$ cat config.mk
export PLATFORM = ihp-sg13g2
export DESIGN_NAME = disp_scan_ctrl
export DESIGN_NICKNAME = d
export VERILOG_FILES = /design/src/rtl/disp_scan_ctrl.sv
export SDC_FILE = /design/constraint.sdc
export NUM_CORES = 1
export LEC_CHECK = 0
export BUFFER_PORTS_ARGS = -buffer_cell sg13g2_buf_2
export CAP_MARGIN = 30
export CORE_ASPECT_RATIO = 1.75
export CORE_MARGIN = 20
export CORE_UTILIZATION = 40
export CTS_BUF_LIST = sg13g2_buf_8 sg13g2_buf_16
export CTS_CLUSTER_DIAMETER = 60
export DETAILED_ROUTE_END_ITERATION = 7
export PLACE_DENSITY_LB_ADDON = 0.15
export SYNTH_ARGS = -nofsm -noshare
export SYNTH_HDL_FRONTEND = slang
export SYNTH_SLANG_ARGS = --single-unit
$ cat constraint.sdc
create_clock -name clk -period 1.65 [get_ports clk]
set_input_delay 0.33 -clock clk [delete_from_list [all_inputs] [get_ports clk]]
set_output_delay 0.33 -clock clk [all_outputs]
set_load 0.02 [all_outputs]
$ cat src/rtl/disp_scan_ctrl.sv
// Scan-index generator and frame-synchronous shadow registers for a 4-digit
// seven-segment display, with per-digit blink applied to the blanking bits.
module disp_scan_ctrl #(
  parameter int DIV_W   = 17,
  parameter int BLINK_W = 25
) (
  input  logic        clk,
  input  logic        rst_n,
  input  logic        load,
  input  logic [15:0] hexs_in,
  input  logic [3:0]  point_in,
  input  logic [3:0]  les_in,
  input  logic [3:0]  blink_en_in,
  output logic [1:0]  Scan,
  output logic [15:0] Hexs,
  output logic [3:0]  point,
  output logic [3:0]  LES,
  output logic        busy,
  output logic        frame_tick
);

  localparam logic [DIV_W-1:0]   DIV_ONE   = 1;
  localparam logic [BLINK_W-1:0] BLINK_ONE = 1;

  logic [DIV_W-1:0]   div_cnt;
  logic [BLINK_W-1:0] blink_cnt;
  logic [3:0]         les_sh;
  logic [3:0]         blink_sh;
  logic [15:0]        pend_hexs;
  logic [3:0]         pend_point;
  logic [3:0]         pend_les;
  logic [3:0]         pend_blink;

  logic               dwell_end;
  logic               fb;
  logic               phase;
  logic [3:0]         nxt_les;
  logic [3:0]         nxt_blink;

  assign dwell_end = &div_cnt;
  assign fb        = dwell_end && (Scan == 2'd3);
  assign phase     = blink_cnt[BLINK_W-1];

  // LES is built from the post-edge shadow values so a new blanking pattern
  // appears on the same edge as the new digits.
  always_comb begin
    nxt_les   = les_sh;
    nxt_blink = blink_sh;
    if (fb && load) begin
      nxt_les   = les_in;
      nxt_blink = blink_en_in;
    end else if (fb && busy) begin
      nxt_les   = pend_les;
      nxt_blink = pend_blink;
    end
  end

  always_ff @(posedge clk or negedge rst_n) begin
    if (!rst_n) begin
      div_cnt    <= '0;
      blink_cnt  <= '0;
      Scan       <= 2'd0;
      Hexs       <= 16'h0000;
      point      <= 4'h0;
      les_sh     <= 4'hF;
      blink_sh   <= 4'h0;
      LES        <= 4'hF;
      busy       <= 1'b0;
      frame_tick <= 1'b0;
      pend_hexs  <= 16'h0000;
      pend_point <= 4'h0;
      pend_les   <= 4'h0;
      pend_blink <= 4'h0;
    end else begin
      div_cnt    <= div_cnt + DIV_ONE;
      blink_cnt  <= blink_cnt + BLINK_ONE;
      frame_tick <= fb;
      les_sh     <= nxt_les;
      blink_sh   <= nxt_blink;
      LES        <= nxt_les | (nxt_blink & {4{phase}});
      if (dwell_end)
        Scan <= Scan + 2'd1;

      if (fb) begin
        busy <= 1'b0;
        if (load) begin
          Hexs  <= hexs_in;
          point <= point_in;
        end else if (busy) begin
          Hexs  <= pend_hexs;
          point <= pend_point;
        end
      end else if (load) begin
        pend_hexs  <= hexs_in;
        pend_point <= point_in;
        pend_les   <= les_in;
        pend_blink <= blink_en_in;
        busy       <= 1'b1;
      end
    end
  end

endmodule

## After elaboration in Yosys (flattened, before gate mapping)

Index checks and enable logic that the tools add are counted.

| storage, ports and cells | value |
|---|---|
| flip-flop bits (word level) | 106 |
| input bits | 31 |
| output and inout port bits | 28 |
| logic and storage cells | 39 |

| operators by class | value |
|---|---|
| add/sub/neg operators | 3 |
| eq/ne operators | 1 |
| muxes and demuxes | 10 |
| bitwise operators | 3 |
| reductions and logical operators | 8 |

Operators with widths:

| operator | number |
|---|---|
| $mux 16 | 2 |
| $add 25x1->25 const B | 1 |
| $mux 4 | 6 |
| $add 17x1->17 const B | 1 |
| $reduce_and 17->1 | 1 |
| $and 4x4->4 | 1 |
| $or 4x4->4 | 1 |
| $reduce_and 2->1 | 2 |
| $reduce_bool 2->1 | 2 |
| $logic_and 1x1->1 | 3 |
| $add 2x1->2 const B | 1 |
| $eq 2x2->1 const B | 1 |
| $mux 1 | 2 |
| $not 1->1 | 1 |

## Logic depth before layout (Yosys ltp)

Gate-level depths: netlist of run 1.

| depth | value |
|---|---|
| depth after elaboration | 7 |
| mapped depth | 9 |

## Worst setup path before layout of run 1

No wires, ideal clock.

| timing path | value |
|---|---|
| kind | register to register |
| start point | reg div_cnt[1] |
| end point | reg pend_les[1] |
| setup time | 122 ps |
| arrival time | 1226 ps |
| data required time | 1528 ps |
| path slack | 302 ps |
| stages on the path, launching flop included | 10 |
| buffers on the path | 4 |
| cells stage by stage | dfrbpq_1 and4_1 buf_8 nand3_1 or3_1 buf_4 nand2_2 buf_8 buf_16 mux2_1 |

| on the way | value |
|---|---|
| cells in the longest elaborated chain, start to end | 4 |

Ends and longest elaborated chain:

| item | RTL line | text |
|---|---|---|
| start: declaration | 25 | `logic [DIV_W-1:0] div_cnt;` |
| start signal: assignment | 75 | `div_cnt <= div_cnt + DIV_ONE;` |
| $reduce_and 17->1 | 40 | `assign dwell_end = &div_cnt;` |
| $logic_and 1x1->1 | 41 | `assign fb = dwell_end && (Scan == 2'd3);` |
| $not 1->1 (no source line) | n/a |  |
| $reduce_and 2->1 (no source line) | n/a |  |
| end signal: assignment | 96 | `pend_les <= les_in;` |
| end: declaration | 31 | `logic [3:0] pend_les;` |

No other way between the ends.
A chain may end at the register's enable or synchronous reset.

## Worst setup path in the final report of run 1

| timing path | value |
|---|---|
| start point | reg div_cnt[0] |
| end point | reg blink_sh[2] |

| on the way | value |
|---|---|
| cells in the longest elaborated chain, start to end | 5 |

Ends and longest elaborated chain:

| item | RTL line | text |
|---|---|---|
| $reduce_and 17->1 (*) | 40 |  |
| $logic_and 1x1->1 (*) | 41 |  |
| net fb | 35 | `logic fb;` |
| $logic_and 1x1->1 | 52 | `end else if (fb && busy) begin` |
| $mux 4 | 52 |  |
| $mux 4 (*) | 49 | `if (fb && load) begin` |
| net nxt_blink[2] | 38 | `logic [3:0] nxt_blink;` |
| end signal: assignment | 79 | `blink_sh <= nxt_blink;` |
| end: declaration | 28 | `logic [3:0] blink_sh;` |

The timed path passes the listed nets; every way through them passes the cells marked *.

==> results of run 1 <==
[critical path, cell delays in order, from the launching register on]
cell and delay, ns:
dfrbpq_1 0.22, and4_1 0.24, nand4_1 0.30, buf_1 0.15
nor2_1 0.18, nor2_1 0.07, nor4_1 0.16
[power breakdown]
| group | switching [mW] | total, mW | internal [mW] |
|---|---|---|---|
| clock network | 0.738 | 2.20 | 1.46 |
| logic | 0.134 | 0.260 | 0.126 |
| registers | 0.0369 | 3.60 | 3.56 |
[flip-flops by register name, summed over array words and instances (netlist names)]
register    flops
blink_cnt      25
div_cnt        17
Hexs           16
pend_hexs      16
LES             4
blink_sh        4
les_sh          4
pend_blink      4
pend_les        4
pend_point      4
point           4
Scan            2
busy            1
frame_tick      1
[cells in the final DEF, fill, tap and decap left out]
master,n
nor2_1,23
buf_16,16
a22oi_1,8
nand2_2,1
nand2_1,40
or2_1,6
buf_1,45
nand4_1,11
xnor2_1,30
and2_1,7
nor2b_1,20
nor3_1,6
or4_1,1
nand3_1,11
buf_2,63
a21oi_1,24
nor4_1,14
and3_1,4
buf_4,1
inv_1,19
mux2_1,28
o21ai_1,20
and4_1,6
xor2_1,12
dfrbpq_1,106
or3_1,1
buf_8,1
a221oi_1,4
[worst paths after layout]
| check | end | slack, ns |
|---|---|---|
| min | pend_hexs[10] | 0.23 |
| min in group asynchronous | blink_cnt[24] | 0.42 |
| max | blink_sh[2] | 0.18 |
| min reg2reg | blink_cnt[7] | 0.28 |
| max in group asynchronous | blink_cnt[21] | 0.88 |
| max reg2reg | blink_sh[2] | 0.18 |
[routing by layer]
| layer | wire length, um | global-route usage | share of wire |
|---|---|---|---|
| Metal5 | 0 | 0 | 0 |
| Metal4 | 322 | 0 | 0.021 |
| Metal3 | 6520 | 0.0932 | 0.43 |
| Metal2 | 8170 | 0.154 | 0.54 |
[metrics by stage]
step	cells	power, mW	util
floorplan	417	3.77	-
global placement	504	3.89	0.440
detailed placement	504	3.89	0.440
CTS	527	6.10	0.478
global route	528	6.22	0.478
finish	528	6.06	0.478
[repair_timing]
action	4_1_cts	5_1_grt
setup buffers	0	1
setup endpoints to repair	0	11
resized for setup	0	0
[area by class of cell]
type,instances,area (um2),area share
Clock inverter,6,32.7,0.00327
Sequential cell,106,5190,0.520
Inverter,13,70.8,0.00709
Timing Repair Buffer,109,913,0.0915
Multi-Input combinational cell,277,3020,0.303
Clock buffer,17,749,0.0751
[kinds of logic (layout without fill, tap and decap cells)]
family | Yosys count | after routing | share of synthesized area
AND/OR/NAND/NOR | 151 | 151 | 0.159
flip-flops | 106 | 106 | 0.606
AO/OA/AOI/OAI | 56 | 56 | 0.0635
XOR/XNOR | 42 | 42 | 0.0712
buffers and inverters | 34 | 145 | 0.0409
multiplexers | 28 | 28 | 0.0593
==> metrics.yaml, run 1 <==
outcome:
  status: "complete, but fails checks"
  violations: "max-fanout violations"
drt:
  via_count: 3259
  drt_iter0_drc: 120
  wirelength_um: 15000
  via_per_inst: 6.17
  routedWlPerCell_um: 28.4
  drc: 0
  ant_nets: 0
  firstDrtPassIters: 4
min_path:
  min_path_cells: 2
  hold_path_class: "in -> reg"
  hp-start: "hexs_in[10]"
grt:
  grt_pass1_vias: 3368
  grt_max_degree: 17
  grt_pass1_wl_um: 23100
  grt_usage: 0.0604
  overflow: 0
  antenna_found_initial: 0
die:
  die_area_um2: 35200
  initial_utilization: 0.410
  io_pins: 59
  rows: 50
  die_h_um: 234
  core_area_um2: 20900
  die-width_um: 151
  num_tap_cells: 0
yosys:
  synth_top_area_frac: 0.606
  yosys_warnings: 1
  synth_seq_area_share: 0.606
  postSynthAreaPerCell_um2: 20.5
  synth_top_area_cell: "dfrbpq_1"
  yosys_register_bits: 106
  synth_common_cells: "dfrbpq_1 (106), nand2_1 (40), xnor2_1 (30)"
  netlist_instances: 417
  yosysMostFrequentCell: "dfrbpq_1"
  syn_area_um2: 8560
  ys.flop_type: "dfrbpq_1"
  synth_nets: 448
  yosys-top-cells-area: "dfrbpq_1 (61%), mux2_1 (5.9%), xnor2_1 (5.1%)"
  synth_cell_types: 28
sta:
  slew_headroom: 0.890
  tightest_slew_ns: 0.277
  setup_ws_ns: 0.182
  rsz0062_at_grt: "no"
  timing.final.crit_share: 0.890
  fin_setup_tns_ns: 0
  slew_violations: 0
  finalHoldViolCount: 0
  timing.hold.ws_ns: 0.229
  max_freq_mhz: 681
  setup-violations-final: 0
  fanout_violations: 1
  min_period_ns: 1.47
  finClkSkew_ns: 0.00558
placement:
  place_area_um2: 9190
  dp_hpwl_um: 11700
  finalWeightedCongestion: 0.517
  port_buffers: 58
  post-place-ws_ns: 0.0918
layout:
  antenna_cells: 0
  fillerInstances: 1202
  area_growth_pct: 16.5
  drive_above_1_share: 0.155
  final_area_um2: 9980
  final_nets: 555
worst_setup_path:
  cp-end-kind: "flip-flop"
  critical_path_arrival_ns: 1.62
  r2r_start: "div_cnt[0]"
  required_ns: 1.80
  path_max_fanout: 7
  crit_start: "div_cnt[0]"
  crit_type: "reg -> reg"
  worst-r2r-cell-count: 6
  crit_path_start_kind: "flip-flop"
clock_network:
  cts_tree: "built"
  cts_root_buf: "buf_8"
  clkLatencyLatePin_ns: 0.30
  cts_buffer_depth: 2
  htree_levels: 4
  clock_sinks: 106
  ctsHoldBuffers: 0
  cts_buffers: 17
  clk_pin_slew_worst_paths_ns: 0.03
flow_run:
  maxCapViolations: 0
pwr:
  peakVddDrop_uv: 11700
  p_leak_nw: 741
  p_per_area_nw_per_um2: 607
No activity file was read; power rests on OpenSTA's default activity.
==> run 2: changes to the inputs <==
BUFFER_PORTS_ARGS = unset   (was -buffer_cell sg13g2_buf_2)
DONT_BUFFER_PORTS = 1   (was unset)
clock period = 1.9 ns   (was 1.65 ns; I/O delays follow)
==> metrics.yaml, run 2 (synthesized netlist as in run 1, its figures left out) <==
clock_network:
  cts_root_buf: "buf_8"
  cts_tree: "built"
  cts-resized-gates: 0
  clock_sinks: 106
  post-cts-setup-buffers: 0
  clk_pin_slew_worst_paths_ns: 0.03
  cts_buffers: 17
  cts_buffer_depth: 2
  clkLatencyLatePin_ns: 0.30
  htree_levels: 4
  ctsHoldBuffers: 0
grt:
  antenna_found_initial: 0
  grt_usage: 0.0556
  overflow: 0
  grt_pass1_vias: 2998
  grt_max_degree: 107
  grt_pass1_wl_um: 21200
worst_setup_path:
  cp-end-kind: "flip-flop"
  required_ns: 2.08
  path_max_fanout: 8
  critical_path_arrival_ns: 1.79
  crit_path_start_kind: "flip-flop"
  crit_type: "reg -> reg"
layout:
  largest_register_ffs: 25
  area_growth_pct: 7.61
  max_flop_register: "blink_cnt"
  largestRegisters: "blink_cnt x25, div_cnt x17"
  final_cells: 438
  drive_above_1_share: 0.0479
  final_nets: 465
  antenna_cells: 0
  layout_commonest_cell: "dfrbpq_1"
  final_cell_mix: "dfrbpq_1 (106), nand2_1 (40), xnor2_1 (30)"
drt:
  routedWlPerCell_um: 31.1
  drt_iter0_drc: 159
  firstDrtPassIters: 4
  via_count: 2978
  via_per_inst: 6.80
  drc: 0
  ant_nets: 0
  wirelength_um: 13600
sta:
  rsz0062_at_grt: "no"
  slew_headroom: 0.829
  finClkSkew_ns: 0.00834
  setup-violations-final: 0
  min_period_ns: 1.62
  tightest_slew_ns: 0.428
  fanout_violations: 1
  max_freq_mhz: 618
  timing.final.crit_share: 0.852
  slew_violations: 0
  finalHoldViolCount: 0
  fin_setup_tns_ns: 0
pwr:
  p_per_area_nw_per_um2: 559
  p_leak_nw: 783
  peakVddDrop_uv: 7970
outcome:
  violations: "max-fanout violations"
  status: "complete, but fails checks"
flow_run:
  maxCapViolations: 0
die:
  die-width_um: 151
  initial_utilization: 0.410
  rows: 50
  core_area_um2: 20900
  num_tap_cells: 0
  die_h_um: 234
  io_pins: 59
  die_area_um2: 35200
placement:
  dp_hpwl_um: 9890
  dp_cells: 415
  port_buffers: 0
  finalWeightedCongestion: 0.513
min_path:
  hold_path_class: "in -> async"
## run 2: cell count changes in the layout (fill, tap and decap cells not counted), sizes merged
cell | before | now
buf | 126 | 36
## run 2: area by class of cell
type | count | area, um2
fillers | 1205 | 11700
flip-flops and latches | 106 | 5190
multi-input cells | 277 | 3020
clock buffers | 17 | 749
repair buffers | 19 | 149
inverters | 13 | 70.8
clock inverters | 6 | 32.7
## run 2: worst max-delay path, stage by stage (launching register included)
cell and delay, ns:
dfrbpq_1 0.22, and4_1 0.25, nand3_1 0.23, or3_1 0.22, nand2_2 0.12, buf_1 0.25, mux2_1 0.21
## run 2: where the power goes
part	internal, mW	switching (mW)	total (mW)
Sequential	3.09	0.0444	3.14
Combinational	0.0733	0.0476	0.121
Clock	1.27	0.621	1.89
Total	4.44	0.713	5.15
## run 2: path summary, 6_finish.rpt
check / start / endpoint / slack, ns / cells after the start
worst max register to register: div_cnt[0] / pend_hexs[5] / 0.28 / 6
worst min register to register: blink_cnt[17] / blink_cnt[17] / 0.28 / 1
min in group clk: blink_en_in[1] / blink_sh[1] / 0.21 / 2
worst min-delay path: rst_n / Hexs[1] / 0.20 / 0
worst max-delay path: div_cnt[0] / pend_hexs[5] / 0.28 / 6
max in group asynchronous: rst_n / pend_blink[3] / 1.61 / 0
## run 2: routing by layer
| layer | vias to the layer above | GRT usage | wire length (um) |
|---|---|---|---|
| Metal5 | - | 0 | 0 |
| Metal4 | 0 | 0 | 460 |
| Metal3 | 65 | 0.0907 | 6320 |
| Metal2 | 1355 | 0.136 | 6850 |
| Metal1 | 1558 | - | - |
## run 2: stage by stage
stage | setup slack, ns | area [um2] | hold slack (ns) | total power, mW | util
after floorplan | 0.530 | 8560 | 0.256 | 3.27 | -
after global placement | 0.342 | 8430 | 0.267 | 3.28 | 0.404
after detailed placement | 0.258 | 8430 | 0.272 | 3.28 | 0.404
after CTS | 0.260 | 9220 | 0.185 | 5.19 | 0.442
after global routing | 0.0944 | 9220 | 0.165 | 5.29 | 0.442
final | 0.281 | 9220 | 0.198 | 5.15 | 0.442
==> run 3: changes to the inputs <==
CORE_UTILIZATION = 55   (was 40)
==> metrics.yaml, run 3 (synthesized netlist as in run 1, its figures left out) <==
die:
  die_h_um: 205
  num_tap_cells: 0
  die_area_um2: 27500
  die-width_um: 134
  initial_utilization: 0.573
  core_area_um2: 14900
  rows: 42
  io_pins: 59
worst_setup_path:
  critical_path_arrival_ns: 1.73
  crit_type: "reg -> reg"
  cp-end-kind: "flip-flop"
  r2r_start: "div_cnt[0]"
  worst-r2r-cell-count: 6
  crit_end: "Hexs[11]"
  crit_start: "div_cnt[0]"
  rr_endpoint: "Hexs[11]"
  r2r_slack_ns: 0.33
  crit_path_start_kind: "flip-flop"
  path_max_fanout: 8
  required_ns: 2.07
layout:
  seqCellArea_um2: 5190
  fillerInstances: 723
  max_flop_register: "blink_cnt"
  largestRegisters: "blink_cnt x25, div_cnt x17"
  final_cell_mix: "dfrbpq_1 (106), nand2_1 (40), xnor2_1 (30)"
  largest_register_ffs: 25
  final_cells: 439
  drive_above_1_share: 0.0456
  antenna_cells: 0
  utilization: 0.617
  area_growth_pct: 7.67
  multi_input_area_um2: 3020
  layout_commonest_cell: "dfrbpq_1"
  final_nets: 466
pwr:
  power_frac_comb: 0.024
  p_per_area_nw_per_um2: 557
  p_seq_frac: 0.610
  peakVddDrop_uv: 5120
  p_leak_nw: 416
  clkPwrFrac: 0.366
  p_sw_mw: 0.701
  swShare: 0.136
  internal_power_mw: 4.44
grt:
  grt_pass1_wl_um: 20400
  grt_max_degree: 107
  grt_pass1_vias: 2996
  antenna_found_initial: 0
  overflow: 0
  grt_usage: 0.0682
sta:
  setup-violations-final: 0
  finalHoldViolCount: 0
  rsz0062_at_grt: "no"
  min_period_ns: 1.57
  tightest_slew_ns: 0.414
  slew_violations: 0
  fanout_violations: 1
  max_freq_mhz: 638
  fin_setup_tns_ns: 0
  slew_headroom: 0.835
  timing.hold.ws_ns: 0.197
  finClkSkew_ns: 0.00975
  timing.final.crit_share: 0.825
drt:
  ant_nets: 0
  firstDrtPassIters: 4
  metal4_length_um: 373
  via_count: 2976
  drc: 0
  routedWlPerCell_um: 29.7
  wl_metal2_um: 7500
  highest_layer: "Metal4"
  via_per_inst: 6.78
  drt_iter0_drc: 205
  wirelength_um: 13000
  route.metal3.wl_um: 5150
placement:
  dp_hpwl_um: 9640
  finalWeightedCongestion: 0.508
  dp_cells: 416
  port_buffers: 0
min_path:
  hold_path_class: "in -> async"
clock_network:
  cts_buffer_depth: 2
  cts_buffers: 17
  cts-resized-gates: 0
  clk_pin_slew_worst_paths_ns: 0.03
  cts_root_buf: "buf_8"
  ctsHoldBuffers: 0
  post-cts-setup-buffers: 0
  clock_sinks: 106
  clkLatencyLatePin_ns: 0.30
  htree_levels: 4
  cts_tree: "built"
flow_run:
  maxCapViolations: 0
outcome:
  violations: "max-fanout violations"
  status: "complete, but fails checks"
## run 3: changes by cell type in the layout (fill, tap and decap cells not counted), sizes merged
cell / previous run / this run
buf: 36 / 37
## run 3: routing by layer
metal   vias up  global-route usage
Metal2     1353               0.184
Metal1     1560                   -
Metal5        -                   0
Metal3       63              0.0953
Metal4        0             0.00373
## run 3: final cells by class
cell class / instances / share of cell area
Clock buffer: 17 / 0.0813
Clock inverter: 6 / 0.00354
Inverter: 13 / 0.00767
Multi-Input combinational cell: 277 / 0.328
Sequential cell: 106 / 0.563
Timing Repair Buffer: 20 / 0.0167
## run 3: how the worst min path moves through the flow
stage / start / end
final: rst_n / pend_point[1]
after global routing: point_in[3] / pend_point[3]
after CTS: hexs_in[11] / pend_hexs[11]
after detailed placement: blink_cnt[17] / blink_cnt[17]
after global placement: blink_cnt[13] / blink_cnt[13]
after floorplan: blink_cnt[17] / blink_cnt[17]
## run 3: power groups by stage
stage,logic [mW],registers (mW),clock network (mW)
finish,0.124,3.14,1.88
global route,0.136,3.14,1.98
CTS,0.125,3.14,1.91
detailed placement,0.126,3.16,0
global placement,0.121,3.16,0
floorplan,0.123,3.15,0
## run 3: stage by stage
stage / setup WS (ns) / area, um2 / power (mW)
final: 0.333 / 9220 / 5.14
after detailed placement: 0.315 / 8440 / 3.29
after global routing: 0.183 / 9220 / 5.26
after CTS: 0.299 / 9220 / 5.17
after global placement: 0.384 / 8440 / 3.28
after floorplan: 0.530 / 8560 / 3.27
## run 3: worst max-delay path, cell delays in order, from the launching register on
cell	delay [ns]
dfrbpq_1	0.22
and4_1	0.24
nand3_1	0.22
or4_1	0.34
buf_4	0.14
buf_1	0.14
o21ai_1	0.13
